**config.mk**
```make
export PLATFORM = ihp-sg13g2
export DESIGN_NAME = dlane_tx_seq_flat
export DESIGN_NICKNAME = d
export VERILOG_FILES = /design/src/rtl/dphy_pkg.sv /design/src/rtl/dlane_tx_seq_if.sv /design/src/rtl/dlane_hs_serializer.sv /design/src/rtl/dlane_tx_seq.sv /design/src/flat_wrapper.sv
export SDC_FILE = /design/constraint.sdc
export NUM_CORES = 1
export LEC_CHECK = 0
export ABC_AREA = 1
export BUFFER_PORTS_ARGS = -buffer_cell sg13g2_buf_4
export CAP_MARGIN = 20
export CORE_MARGIN = 25
export CORE_UTILIZATION = 50
export DETAILED_ROUTE_END_ITERATION = 8
export PLACE_DENSITY_LB_ADDON = 0.12
export SLEW_MARGIN = 20
export SYNTH_ARGS = -nofsm -noshare
export SYNTH_HDL_FRONTEND = slang
export SYNTH_SLANG_ARGS = --single-unit
```
**constraint.sdc**
```tcl
create_clock -name clk -period 2.6 [get_ports clk]
set_input_delay 0.65 -clock clk [delete_from_list [all_inputs] [get_ports clk]]
set_output_delay 0.65 -clock clk [all_outputs]
set_load 0.05 [all_outputs]
```
**src/rtl/dphy_pkg.sv**
```systemverilog
// Shared types and constants for the D-PHY data-lane transmit path.
package dphy_pkg;

    // Burst sequencer states, in the order a burst walks through them.
    typedef enum logic [2:0] {
        STOP,
        HS_RQST,
        HS_PREPARE,
        HS_ZERO,
        SYNC,
        PAYLOAD,
        HS_TRAIL,
        HS_EXIT
    } dlane_state_t;

    // Leader sequence sent LSB first: 0,0,0,1,1,1,0,1.
    localparam logic [7:0] SYNC_BYTE = 8'hB8;

    // LP line-pair levels, packed as {lpp, lpn}.
    localparam logic [1:0] LP11 = 2'b11;
    localparam logic [1:0] LP01 = 2'b01;
    localparam logic [1:0] LP00 = 2'b00;

endpackage

```
**src/rtl/dlane_tx_seq_if.sv**
```systemverilog
// PPI-style byte interface between the protocol layer and the lane sequencer.
interface dlane_tx_seq_if;

    logic       tx_request_hs;
    logic [7:0] tx_data;
    logic       tx_ready_hs;

    modport master (output tx_request_hs, output tx_data, input tx_ready_hs);
    modport slave  (input tx_request_hs, input tx_data, output tx_ready_hs);

endinterface

```
**src/rtl/dlane_hs_serializer.sv**
```systemverilog
// HS byte serializer: shift register, bit counter and trail-level latch.
module dlane_hs_serializer
    import dphy_pkg::*;
(
    input  logic       clk,
    input  logic       rst,
    input  logic       load_sync,
    input  logic       load_data,
    input  logic [7:0] data_in,
    input  logic       shift_en,
    input  logic       latch_trail,
    output logic       hs_bit,
    output logic       byte_end,
    output logic       trail
);

    logic [7:0] sr_reg;
    logic [2:0] bit_cnt_reg;
    logic       trail_reg;

    // Load a new byte or shift one bit out per cycle; capture the trail level
    // as the inverse of the last bit on the wire.
    always_ff @(posedge clk or negedge rst) begin
        if (!rst) begin
            sr_reg      <= '0;
            bit_cnt_reg <= '0;
            trail_reg   <= 1'b0;
        end else begin
            if (load_sync) begin
                sr_reg      <= SYNC_BYTE;
                bit_cnt_reg <= '0;
            end else if (load_data) begin
                sr_reg      <= data_in;
                bit_cnt_reg <= '0;
            end else if (shift_en) begin
                sr_reg      <= {1'b0, sr_reg[7:1]};
                bit_cnt_reg <= bit_cnt_reg + 3'd1;
            end
            if (latch_trail) begin
                trail_reg <= ~sr_reg[0];
            end
        end
    end

    assign hs_bit   = sr_reg[0];
    assign byte_end = (bit_cnt_reg == 3'd7);
    assign trail    = trail_reg;

endmodule

```
**src/rtl/dlane_tx_seq.sv**
```systemverilog
// D-PHY data-lane transmit sequencer: LP-11 -> LP-01 -> LP-00 -> HS burst -> LP-11.
module dlane_tx_seq
    import dphy_pkg::*;
#(
    parameter int T_LPX        = 4,
    parameter int T_HS_PREPARE = 4,
    parameter int T_HS_ZERO    = 10,
    parameter int T_HS_TRAIL   = 8,
    parameter int T_HS_EXIT    = 8,
    parameter int CNT_W        = 8
) (
    input  logic           clk,
    input  logic           rst,
    dlane_tx_seq_if.slave  ppi,
    output logic           lpp,
    output logic           lpn,
    output logic           hs,
    output logic           s,
    output logic           stop_state
);

    dlane_state_t     state_reg, state_next;
    logic [CNT_W-1:0] timer_reg, timer_next;

    logic load_sync, load_data, latch_trail, shift_en;
    logic ser_bit, byte_end, trail;
    logic in_byte;

    // Timer reload value for a state: each timed state lasts exactly N cycles.
    function automatic logic [CNT_W-1:0] dur(input dlane_state_t st);
        case (st)
            HS_RQST:    dur = CNT_W'(T_LPX - 1);
            HS_PREPARE: dur = CNT_W'(T_HS_PREPARE - 1);
            HS_ZERO:    dur = CNT_W'(T_HS_ZERO - 1);
            HS_TRAIL:   dur = CNT_W'(T_HS_TRAIL - 1);
            HS_EXIT:    dur = CNT_W'(T_HS_EXIT - 1);
            default:    dur = '0;
        endcase
    endfunction

    assign in_byte  = (state_reg == SYNC) || (state_reg == PAYLOAD);
    assign shift_en = in_byte;

    // State and timer registers; reset aborts straight to LP-11.
    always_ff @(posedge clk or negedge rst) begin
        if (!rst) begin
            state_reg <= STOP;
            timer_reg <= '0;
        end else begin
            state_reg <= state_next;
            timer_reg <= timer_next;
        end
    end

    // Next-state logic, serializer strobes and timer reload on state entry.
    always_comb begin
        state_next  = state_reg;
        timer_next  = (timer_reg == '0) ? '0 : timer_reg - 1'b1;
        load_sync   = 1'b0;
        load_data   = 1'b0;
        latch_trail = 1'b0;
        case (state_reg)
            STOP:       if (ppi.tx_request_hs) state_next = HS_RQST;
            HS_RQST:    if (timer_reg == '0) state_next = HS_PREPARE;
            HS_PREPARE: if (timer_reg == '0) state_next = HS_ZERO;
            HS_ZERO: begin
                if (timer_reg == '0) begin
                    state_next = SYNC;
                    load_sync  = 1'b1;
                end
            end
            SYNC, PAYLOAD: begin
                if (byte_end) begin
                    if (ppi.tx_request_hs) begin
                        state_next = PAYLOAD;
                        load_data  = 1'b1;
                    end else begin
                        state_next  = HS_TRAIL;
                        latch_trail = 1'b1;
                    end
                end
            end
            HS_TRAIL:   if (timer_reg == '0) state_next = HS_EXIT;
            HS_EXIT:    if (timer_reg == '0) state_next = STOP;
            default:    state_next = STOP;
        endcase
        if (state_next != state_reg) begin
            timer_next = dur(state_next);
        end
    end

    // Moore decode of the lane levels from registered state and shift register.
    always_comb begin
        {lpp, lpn} = LP00;
        hs         = 1'b0;
        s          = 1'b0;
        stop_state = 1'b0;
        case (state_reg)
            STOP:          begin {lpp, lpn} = LP11; stop_state = 1'b1; end
            HS_RQST:       {lpp, lpn} = LP01;
            HS_PREPARE:    {lpp, lpn} = LP00;
            HS_ZERO:       s = 1'b1;
            SYNC, PAYLOAD: begin s = 1'b1; hs = ser_bit; end
            HS_TRAIL:      begin s = 1'b1; hs = trail; end
            HS_EXIT:       {lpp, lpn} = LP11;
            default:       {lpp, lpn} = LP11;
        endcase
    end

    assign ppi.tx_ready_hs = in_byte && byte_end && ppi.tx_request_hs;

    dlane_hs_serializer u_ser (
        .clk         (clk),
        .rst         (rst),
        .load_sync   (load_sync),
        .load_data   (load_data),
        .data_in     (ppi.tx_data),
        .shift_en    (shift_en),
        .latch_trail (latch_trail),
        .hs_bit      (ser_bit),
        .byte_end    (byte_end),
        .trail       (trail)
    );

endmodule

```
**src/flat_wrapper.sv**
```systemverilog
// flat-port wrapper written by rule: the top's interface ports become plain ports
module dlane_tx_seq_flat import dphy_pkg::*;
#(
    parameter int T_LPX        = 4,
    parameter int T_HS_PREPARE = 4,
    parameter int T_HS_ZERO    = 10,
    parameter int T_HS_TRAIL   = 8,
    parameter int T_HS_EXIT    = 8,
    parameter int CNT_W        = 8
)
  (clk, rst, lpp, lpn, hs, s, stop_state, ppi_tx_request_hs, ppi_tx_data, ppi_tx_ready_hs);
  dlane_tx_seq_if ppi_i ();
  input  logic clk;
  input  logic rst;
  output logic lpp;
  output logic lpn;
  output logic hs;
  output logic s;
  output logic stop_state;
  input wire logic [$bits(ppi_i.tx_request_hs)-1:0] ppi_tx_request_hs;
  input wire logic [$bits(ppi_i.tx_data)-1:0] ppi_tx_data;
  output wire logic [$bits(ppi_i.tx_ready_hs)-1:0] ppi_tx_ready_hs;
  assign ppi_i.tx_request_hs = ppi_tx_request_hs;
  assign ppi_i.tx_data = ppi_tx_data;
  assign ppi_tx_ready_hs = ppi_i.tx_ready_hs;
  dlane_tx_seq #(.T_LPX(T_LPX), .T_HS_PREPARE(T_HS_PREPARE), .T_HS_ZERO(T_HS_ZERO), .T_HS_TRAIL(T_HS_TRAIL), .T_HS_EXIT(T_HS_EXIT), .CNT_W(CNT_W)) u_core (.clk(clk), .rst(rst), .ppi(ppi_i), .lpp(lpp), .lpn(lpn), .hs(hs), .s(s), .stop_state(stop_state));
endmodule
```
**Word level (Yosys, flattened, before mapping)**

Cells that the tools add are included.

- Memories: 0
- Bits in read-only memories: 0
- RAM bits: 0
- Latch bits: 0
- Flip-flop bits (word level): 23
- Word-level logic and storage cells: 65

- Mux-type cells: 31
- Equality and inequality tests: 14
- $lt $le $gt $ge: 0
- Shifts and indexed selects: 0
- $add $sub $neg: 2
- Multiply operators: 0
- Reductions and logical operators: 12
- Div/mod/pow operators: 0
- Bitwise logic cells: 1

Operator list:

| cell | count |
|---|---|
| 8-bit two-way mux | 5 |
| 3-bit two-way mux | 10 |
| 3-bit equality test, second input constant | 7 |
| 3-bit case mux with 7 select lines | 1 |
| 3-bit by 2-bit equality test with 1-bit output, second input constant | 4 |
| 1-bit two-way mux | 12 |
| 4-bit case mux with 3 select lines | 1 |
| 8-bit zero test | 1 |
| 2-bit OR reduction | 4 |
| 8-bit by 1-bit subtractor with 8-bit output, second input constant | 1 |
| 3-bit by 1-bit equality test with 1-bit output, second input constant | 2 |
| 4-bit OR reduction | 1 |
| 3-bit by 1-bit adder with 3-bit output, second input constant | 1 |
| 3-bit zero test | 1 |
| 3-bit inequality test | 1 |
| 3-bit nonzero test | 1 |
| 3-bit OR reduction | 1 |
| 1-bit logical AND | 2 |
| 2-bit two-way mux | 1 |
| 1-bit case mux with 2 select lines | 1 |
| 1-bit logical OR | 1 |
| 1-bit NOT | 1 |

**Longest topological paths before layout**

Gate-level depths: netlist of the first run.

- Depth in word-level cells: 7
- Gate-level depth with buffers: 15
- Gate-level depth less buffers: 14

**By module**

From an unflattened synthesis of the first run, not the netlist that was laid out.

- Cell total of the unflattened synthesis: 187
- Area total of the unflattened synthesis: 2496.6 µm²

By module, submodules not included:

| module | cells each | times used | sequential area each (µm²) | area an instance (µm²) |
|---|---|---|---|---|
| dlane_tx_seq | 109 | 1 | 538.9 | 1371.7 |
| dlane_hs_serializer | 78 | 1 | 587.9 | 1124.9 |

**Worst setup path before layout of the first run**

Ideal clock, no wire load.

- Path kind: flip-flop to output port
- From: register u_core.state_reg[1]
- To: output lpp
- Slack: 802 ps
- Stages on the path, launching flop included: 4
- Arrival: 1148 ps
- Path buffers: 1
- Cells stage by stage: dfrbpq_1 > buf_2 > nor3_1 > nand2b_1

- Longest elaborated chain between the ends: 3

RTL lines:

| item | line | RTL |
|---|---|---|
| from (decl) | dlane_tx_seq.sv:22 | `dlane_state_t state_reg, state_next;` |
| from (signal assigned) | dlane_tx_seq.sv:50 | `state_reg <= state_next;` |
| 3-bit equality test or 3-bit zero test (tied branches) | dlane_tx_seq.sv:98 | `case (state_reg)` |
| 2-bit OR reduction (no line) (*) | - |  |
| 1-bit two-way mux (*) | dlane_tx_seq.sv:98 |  |
| to (decl) | flat_wrapper.sv:15 | `output logic lpp;` |

Mark *: on every way between the ends. The rest lies on a longest branch, timed or not.

**Worst setup path after layout of the first run**

- From: register u_core.state_reg[1]
- To: output ppi_tx_ready_hs

- Longest elaborated chain between the ends: 4

RTL lines:

| item | line | RTL |
|---|---|---|
| 3-bit equality test | dlane_tx_seq.sv:41 | `assign in_byte = (state_reg == SYNC) \|\| (state_reg == PAYLOAD);` |
| 1-bit logical OR (*) | dlane_tx_seq.sv:41 |  |
| 1-bit logical AND (*) (2 in series) | dlane_tx_seq.sv:110 | `assign ppi.tx_ready_hs = in_byte && byte_end && ppi.tx_request_hs;` |
| to (decl) | flat_wrapper.sv:22 | `output wire logic [$bits(ppi_i.tx_ready_hs)-1:0] ppi_tx_ready_hs;` |

Marked as above.

==> results.md, run 1 <==
- Psw: 0.598 mW
- # resized after CTS: 0
- Critical path required time: ~2000 ps
- Metal4 usage: 0.166%
- GR Overflow Total: 0
- Yosys reg bits: 23
- Share of layout cells above drive strength 1: roughly 18%
- Hold Path Stages: 1
- Final period util: 73.8%
- Design area: 2730 um2
- Final wirelength: between 4000 and 5000 um
- Final core occ: between 50% and 60%
- Pins over their slew limit: 0
- Global-route wire length before repair: slightly above 7000 um
- Status: complete, no violations
- Worst-Skew Late Latency: between 200 and 250 ps
- Number of remaining DRC errors: 0
- Dpl cells: around 190
- Worst slack, placed: between 800 and 900 ps
- Startpoint types: flip-flop
- Port bufs: 16
- Tapcell count: 0
- Setup TNS: 0 ps
- Mapped cell area: 2450 um2
- Overall Global Routing Usage: 4.53%
- Pin count of the biggest net entering global routing: 9
- Clock sinks: 23
- Metal2 Use GR: roughly an eighth
- Root Driver: buf_2
- # diodes: 0
- Most frequent cells in the layout: 27 x nand2_1, 24 x inv_1, 23 x dfrbpq_1
- IO Count: 17
- GPL Wtd Cong: 0.460
- Placed inst area: 2680 um2
- Worst-path fanout max: 8
- Longest Clk Path Bufs: 2
- Commonest non-fill, non-tap cell in the layout: nand2_1
- Final hold slack: roughly 270 ps
- Final Instance Count excl. Fillers: 200
- Initial core utilization: a little over half
- Htree depth: 2
- Post-Synthesis Cells: between 150 and 200
- DIE AREA: 14400 um2
- Vias: 1172
- Post-Syn Nets: between 150 and 200
- Chip height: ~120 um
- Hold-fix buffers, CTS: 0
- Avg Vias per Cell: roughly 6
- Pwr Total: around 1.6 mW
- Final nets: between 200 and 250
- Clk slew on worst S/H paths: around 80 ps
- Most area-hungry cell type in the Yosys netlist: dfrbpq_1
- Sequential area share after synthesis: 46.0%
- Setup Fix Bufs, Post-CTS: 0
- Sw Ratio: between 30% and 40%
- Hold Vio Cnt, Final: 0
- Clock share of power: 7.3%
- Pins over their fanout limit: 0
- Final ANT Viol Nets: 0
- Area Overhead vs Synth: 11.3%
- Most used routing layer: Metal2
- TritonCTS clock tree: built
- CP Capture Type: output pin
- Mean routed wirelength per cell: between 20 and 25 um
- Power share of the combinational group: a little under half
- Number of CTS-inserted buffers: 5
- CP Class: reg2out
- Worst Path Arrival: approximately 1300 ps
- Synth top area share: a little under half
- DRT iter0 DRCs: ~120
- Synth Warn #: 1
- Tmin final: between 1500 and 2000 ps
- Cell Rows: 18
- RSZ-0062 raised after global routing: no
- Syn Area/Cell: about 14 um2
- Worst Skew: 15.1 ps
- Leak pwr: roughly 130 nW
- Type of the most critical hold path: reg2reg
- Slew @ Worst Pin: 286 ps
- Initial antenna violation count: 0
- Hpwl dp: roughly 3600 um
- Final WS setup: between 600 and 700 ps
- Fmax: between 0.5 and 0.6 GHz
- Internal: ~0.96 mW
- Cells on worst reg2reg path: 12
- Die Wd: 120 um
- PD cells: between 500 and 600 nW/um2
- GRT Metal3 Usage: 6.66%
- Total of max-cap violations: 0
- Peak VDD IR: around 4 mV
- Vias in the first global route: approximately 1200
- Setup Viol. Count Final: 0
- Slew margin rel.: between 80 and 90%
- Core area: 4700 um2
- Sequential share of power: ~47%
- Largest cells by area after synthesis: dfrbpq_1 46%, nand2_1 8.0%, o21ai_1 5.9%
- First-pass DRT Iterations: 4
- Unique masters post-synth: 23
## per-layer routing
| layer | vias up | routed length (um) |
|---|---|---|
| Metal2 | 512 | 2500 |
| Metal1 | 640 | - |
| Metal4 | 0 | 115 |
| Metal5 | - | 0 |
| Metal3 | 20 | 1740 |
## critical path, stage by stage (launching register included)
cell,delay [ps]
dfrbpq_1,260
nor2_2,180
inv_2,120
nor2_1,120
and2_1,120
and2_1,130
buf_4,150
## path summary, 6_finish.rpt
| check | startpoint | end | slack, ps |
|---|---|---|---|
| max | u_core.state_reg[1] | ppi_tx_ready_hs | 680 |
| min | u_core.u_ser.sr_reg[0] | u_core.u_ser.trail | 270 |
| max reg2reg | u_core.timer_reg[0] | u_core.timer_reg[1] | 810 |
| min reg2reg | u_core.u_ser.sr_reg[0] | u_core.u_ser.trail | 270 |
| max in group asynchronous | rst | u_core.timer_reg[1] | 1470 |
| min in group asynchronous | rst | u_core.u_ser.bit_cnt_reg[2] | 640 |
## power groups by stage
stage	logic (mW)	clock network, mW	registers [mW]
2_1_floorplan	0.535	0	0.727
3_3_place_gp	0.692	0	0.745
3_5_place_dp	0.704	0	0.750
4_1_cts	0.706	0.119	0.739
5_1_grt	0.793	0.133	0.749
6_report	0.705	0.114	0.739
## kinds of logic (layout without fill, tap and decap cells)
group / after synthesis / after routing / share of synthesized area, %
compound gates: 34 / 34 / 12.9
xor+xnor: 4 / 4 / 2.37
simple gates: 86 / 86 / 31.0
buf+inv: 29 / 53 / 7.70
flops: 23 / 23 / 46.0
## synth_stat cells
cell / count
nand2_1: 27
dfrbpq_1: 23
inv_1: 23
o21ai_1: 16
a21oi_1: 15
nor2_1: 15
nand3_1: 11
nand2_2: 6
nor3_1: 6
nand4_1: 5
nor2_2: 5
nand2b_1: 4
buf_2: 3
xnor2_1: 3
a22oi_1: 2
and2_1: 2
buf_4: 2
nor2b_1: 2
nor3_2: 2
a21o_1: 1
inv_2: 1
nor4_2: 1
xor2_1: 1
## cell type report
| cell class | count | area, um2 |
|---|---|---|
| Clock buffer | 5 | 45.4 |
| Clock inverter | 1 | 5.44 |
| Fill cell | 275 | 1980 |
| Inverter | 24 | 132 |
| Multi-Input combinational cell | 124 | 1130 |
| Sequential cell | 23 | 1130 |
| Timing Repair Buffer | 23 | 283 |
No activity file was read; power rests on OpenSTA's default activity.
==> inputs of run 2 (changes only) <==
ABC_AREA = 0   (was 1)
clock period = 1.6 ns   (was 2.6 ns; I/O delays follow)
==> run 2 against run 1 <==
Net effect:
- critical path type unchanged
- die area fell by 0.99%
- clock skew fell by 6.1 ps
- global-route usage fell by 0.11 points
- largest power group unchanged
==> results.md, run 2 <==
- Root Driver: buf_2
- Global-route wire length before repair: 7000 um
- Worst-path fanout max: 8
- Area Overhead vs Synth: 13.0%
- Critical path required time: between 1000 and 1500 ps
- Vias in the first global route: around 1200
- Status: complete, no violations
- Hpwl dp: 3220 um
- Psw: between 0.8 and 0.9 mW
- Internal: roughly 1.6 mW
- Fmax: around 0.7 GHz
- Initial core utilization: 54.6%
- Mean routed wirelength per cell: between 20 and 25 um
- Share of layout cells above drive strength 1: ~14%
- Final period util: about 92%
- Cell Rows: 17
- Most area-hungry cell type in the Yosys netlist: dfrbpq_1
- Final ANT Viol Nets: 0
- Filler cell count: roughly 230
- Overall Global Routing Usage: under 10%
- Slew @ Worst Pin: 364 ps
- Worst Path Arrival: 1070 ps
- Chip height: 119 um
- GPL Wtd Cong: between 0.4 and 0.5
- Syn Area/Cell: roughly 16 um2
- Power share of the combinational group: between 40% and 50%
- Unique masters post-synth: 25
- Vias: approximately 1100
- Setup TNS: 0 ps
- Top cells by count, synth: 23 x dfrbpq_1, 18 x nor2_1, 15 x o21ai_1
- Hold-fix buffers, CTS: 0
- Metal4 usage: 0%
- Hold Vio Cnt, Final: 0
- Die Wd: ~120 um
- Post-synth top flop: dfrbpq_1
- Initial antenna violation count: 0
- # diodes: 0
- Avg Vias per Cell: approximately 6.2
- PD cells: between 800 and 900 nW/um2
- Yosys reg bits: 23
- Post-Syn Nets: 160
- Htree depth: 2
- Final WS setup: 130 ps
- Placed inst area: roughly 2700 um2
- Multi-input logic area: around 1200 um2
- Setup Viol. Count Final: 0
- Pwr Total: roughly 2.4 mW
- Port bufs: 16
- DRT iter0 DRCs: 125
- Sequential area share after synthesis: 46.8%
- Worst Skew: 8.99 ps
- Peak VDD IR: 8.32 mV
- Longest Clk Path Bufs: 2
- Most frequent cells in the layout: 23 x dfrbpq_1, 18 x nor2_1, 16 x buf_4
- Clock sinks: 23
- Synth Warn #: 1
- Final nets: ~190
- Final wirelength: about 4100 um
- Final core occ: 61.7%
- GRT Metal3 Usage: between 6 and 7%
- CP Class: reg2out
- Number of CTS-inserted buffers: 5
- Setup Fix Bufs, Post-CTS: 0
- Mapped cell area: between 2000 and 2500 um2
- Pins over their fanout limit: 0
- Pins over their slew limit: 0
- Commonest non-fill, non-tap cell in the layout: dfrbpq_1
- CP Capture Type: output pin
- Slew margin rel.: 85.5%
- Pin count of the biggest net entering global routing: 9
- # resized after CTS: 0
- Startpoint types: flip-flop
- Core area: 4410 um2
- Tapcell count: 0
- IO Count: 17
- Sw Ratio: around a third
- Clock share of power: 7.6%
- TritonCTS clock tree: built
- Number of remaining DRC errors: 0
- Design area: around 2700 um2
- Clk slew on worst S/H paths: around 70 ps
- Largest cells by area after synthesis: dfrbpq_1 47%, mux2_1 6.8%, o21ai_1 5.7%
- GR Overflow Total: 0
- Dpl cells: 170
- DIE AREA: between 10000 and 15000 um2
- Sequential share of power: about 50%
- Final Instance Count excl. Fillers: 176
- Leak pwr: approximately 120 nW
- Tmin final: around 1500 ps
- RSZ-0062 raised after global routing: no
- Metal2 Use GR: between 10% and 20%
- Worst-Skew Late Latency: about 200 ps
- Most used routing layer: Metal2
- Total of max-cap violations: 0
- Synth top area share: between 40 and 50%
- Sequential Area: approximately 1100 um2
- First-pass DRT Iterations: 4
- Type of the most critical hold path: reg2reg
- Final hold slack: ~300 ps
- Post-Synthesis Cells: between 100 and 150
- Count leader, synth: dfrbpq_1
- Worst slack, placed: 246 ps
## run 2: worst paths after layout
| path | start | slack [ps] | to | cells after the start |
|---|---|---|---|---|
| min in group asynchronous | rst | 390 | u_core.u_ser.sr_reg[7] | 1 |
| hold reg to reg | u_core.u_ser.trail | 300 | u_core.u_ser.trail | 2 |
| hold / removal | u_core.u_ser.trail | 300 | u_core.u_ser.trail | 2 |
| setup / recovery | u_core.state_reg[1] | 130 | s | 4 |
| setup reg to reg | u_core.timer_reg[4] | 240 | u_core.timer_reg[2] | 5 |
| max in group asynchronous | rst | 930 | u_core.u_ser.trail | 2 |
## run 2: layout make-up
class	instances	area share (%)
clock buffers	5	1.67
inverters	2	0.400
repair buffers	30	12.3
multi-input cells	115	44.1
clock inverters	1	0.200
flip-flops and latches	23	41.4
## run 2: cells by family (layout without fill, tap and decap cells)
family                    Yosys count  after routing  share of synthesized area, %
buffers and inverters              11             38                          3.39
DFF                                23             23                          46.8
muxes                               9              9                          6.78
xor gates and xnor gates            8              8                          4.82
AOI/OAI and AO/OA                  27             27                          11.0
and+or+nand+nor                    71             71                          27.2
## run 2: worst max-delay path, stage by stage, from the launching register on
cell      delay, ps
dfrbpq_1        260
buf_1           170
nand2_1         160
xnor2_1         120
buf_4           150
## run 2: power groups by stage
stage	sequential [mW]	combinational (mW)	clock (mW)
4_1_cts	1.22	1.03	0.194
3_3_place_gp	1.23	1.00	0
2_1_floorplan	1.18	0.804	0
3_5_place_dp	1.24	1.03	0
5_1_grt	1.24	1.15	0.221
6_report	1.22	1.03	0.187
## run 2: per-layer routing
layer   wire, um  vias up
Metal1         -      591
Metal5         0        -
Metal3      1730       11
Metal4        69        0
Metal2      2340      484
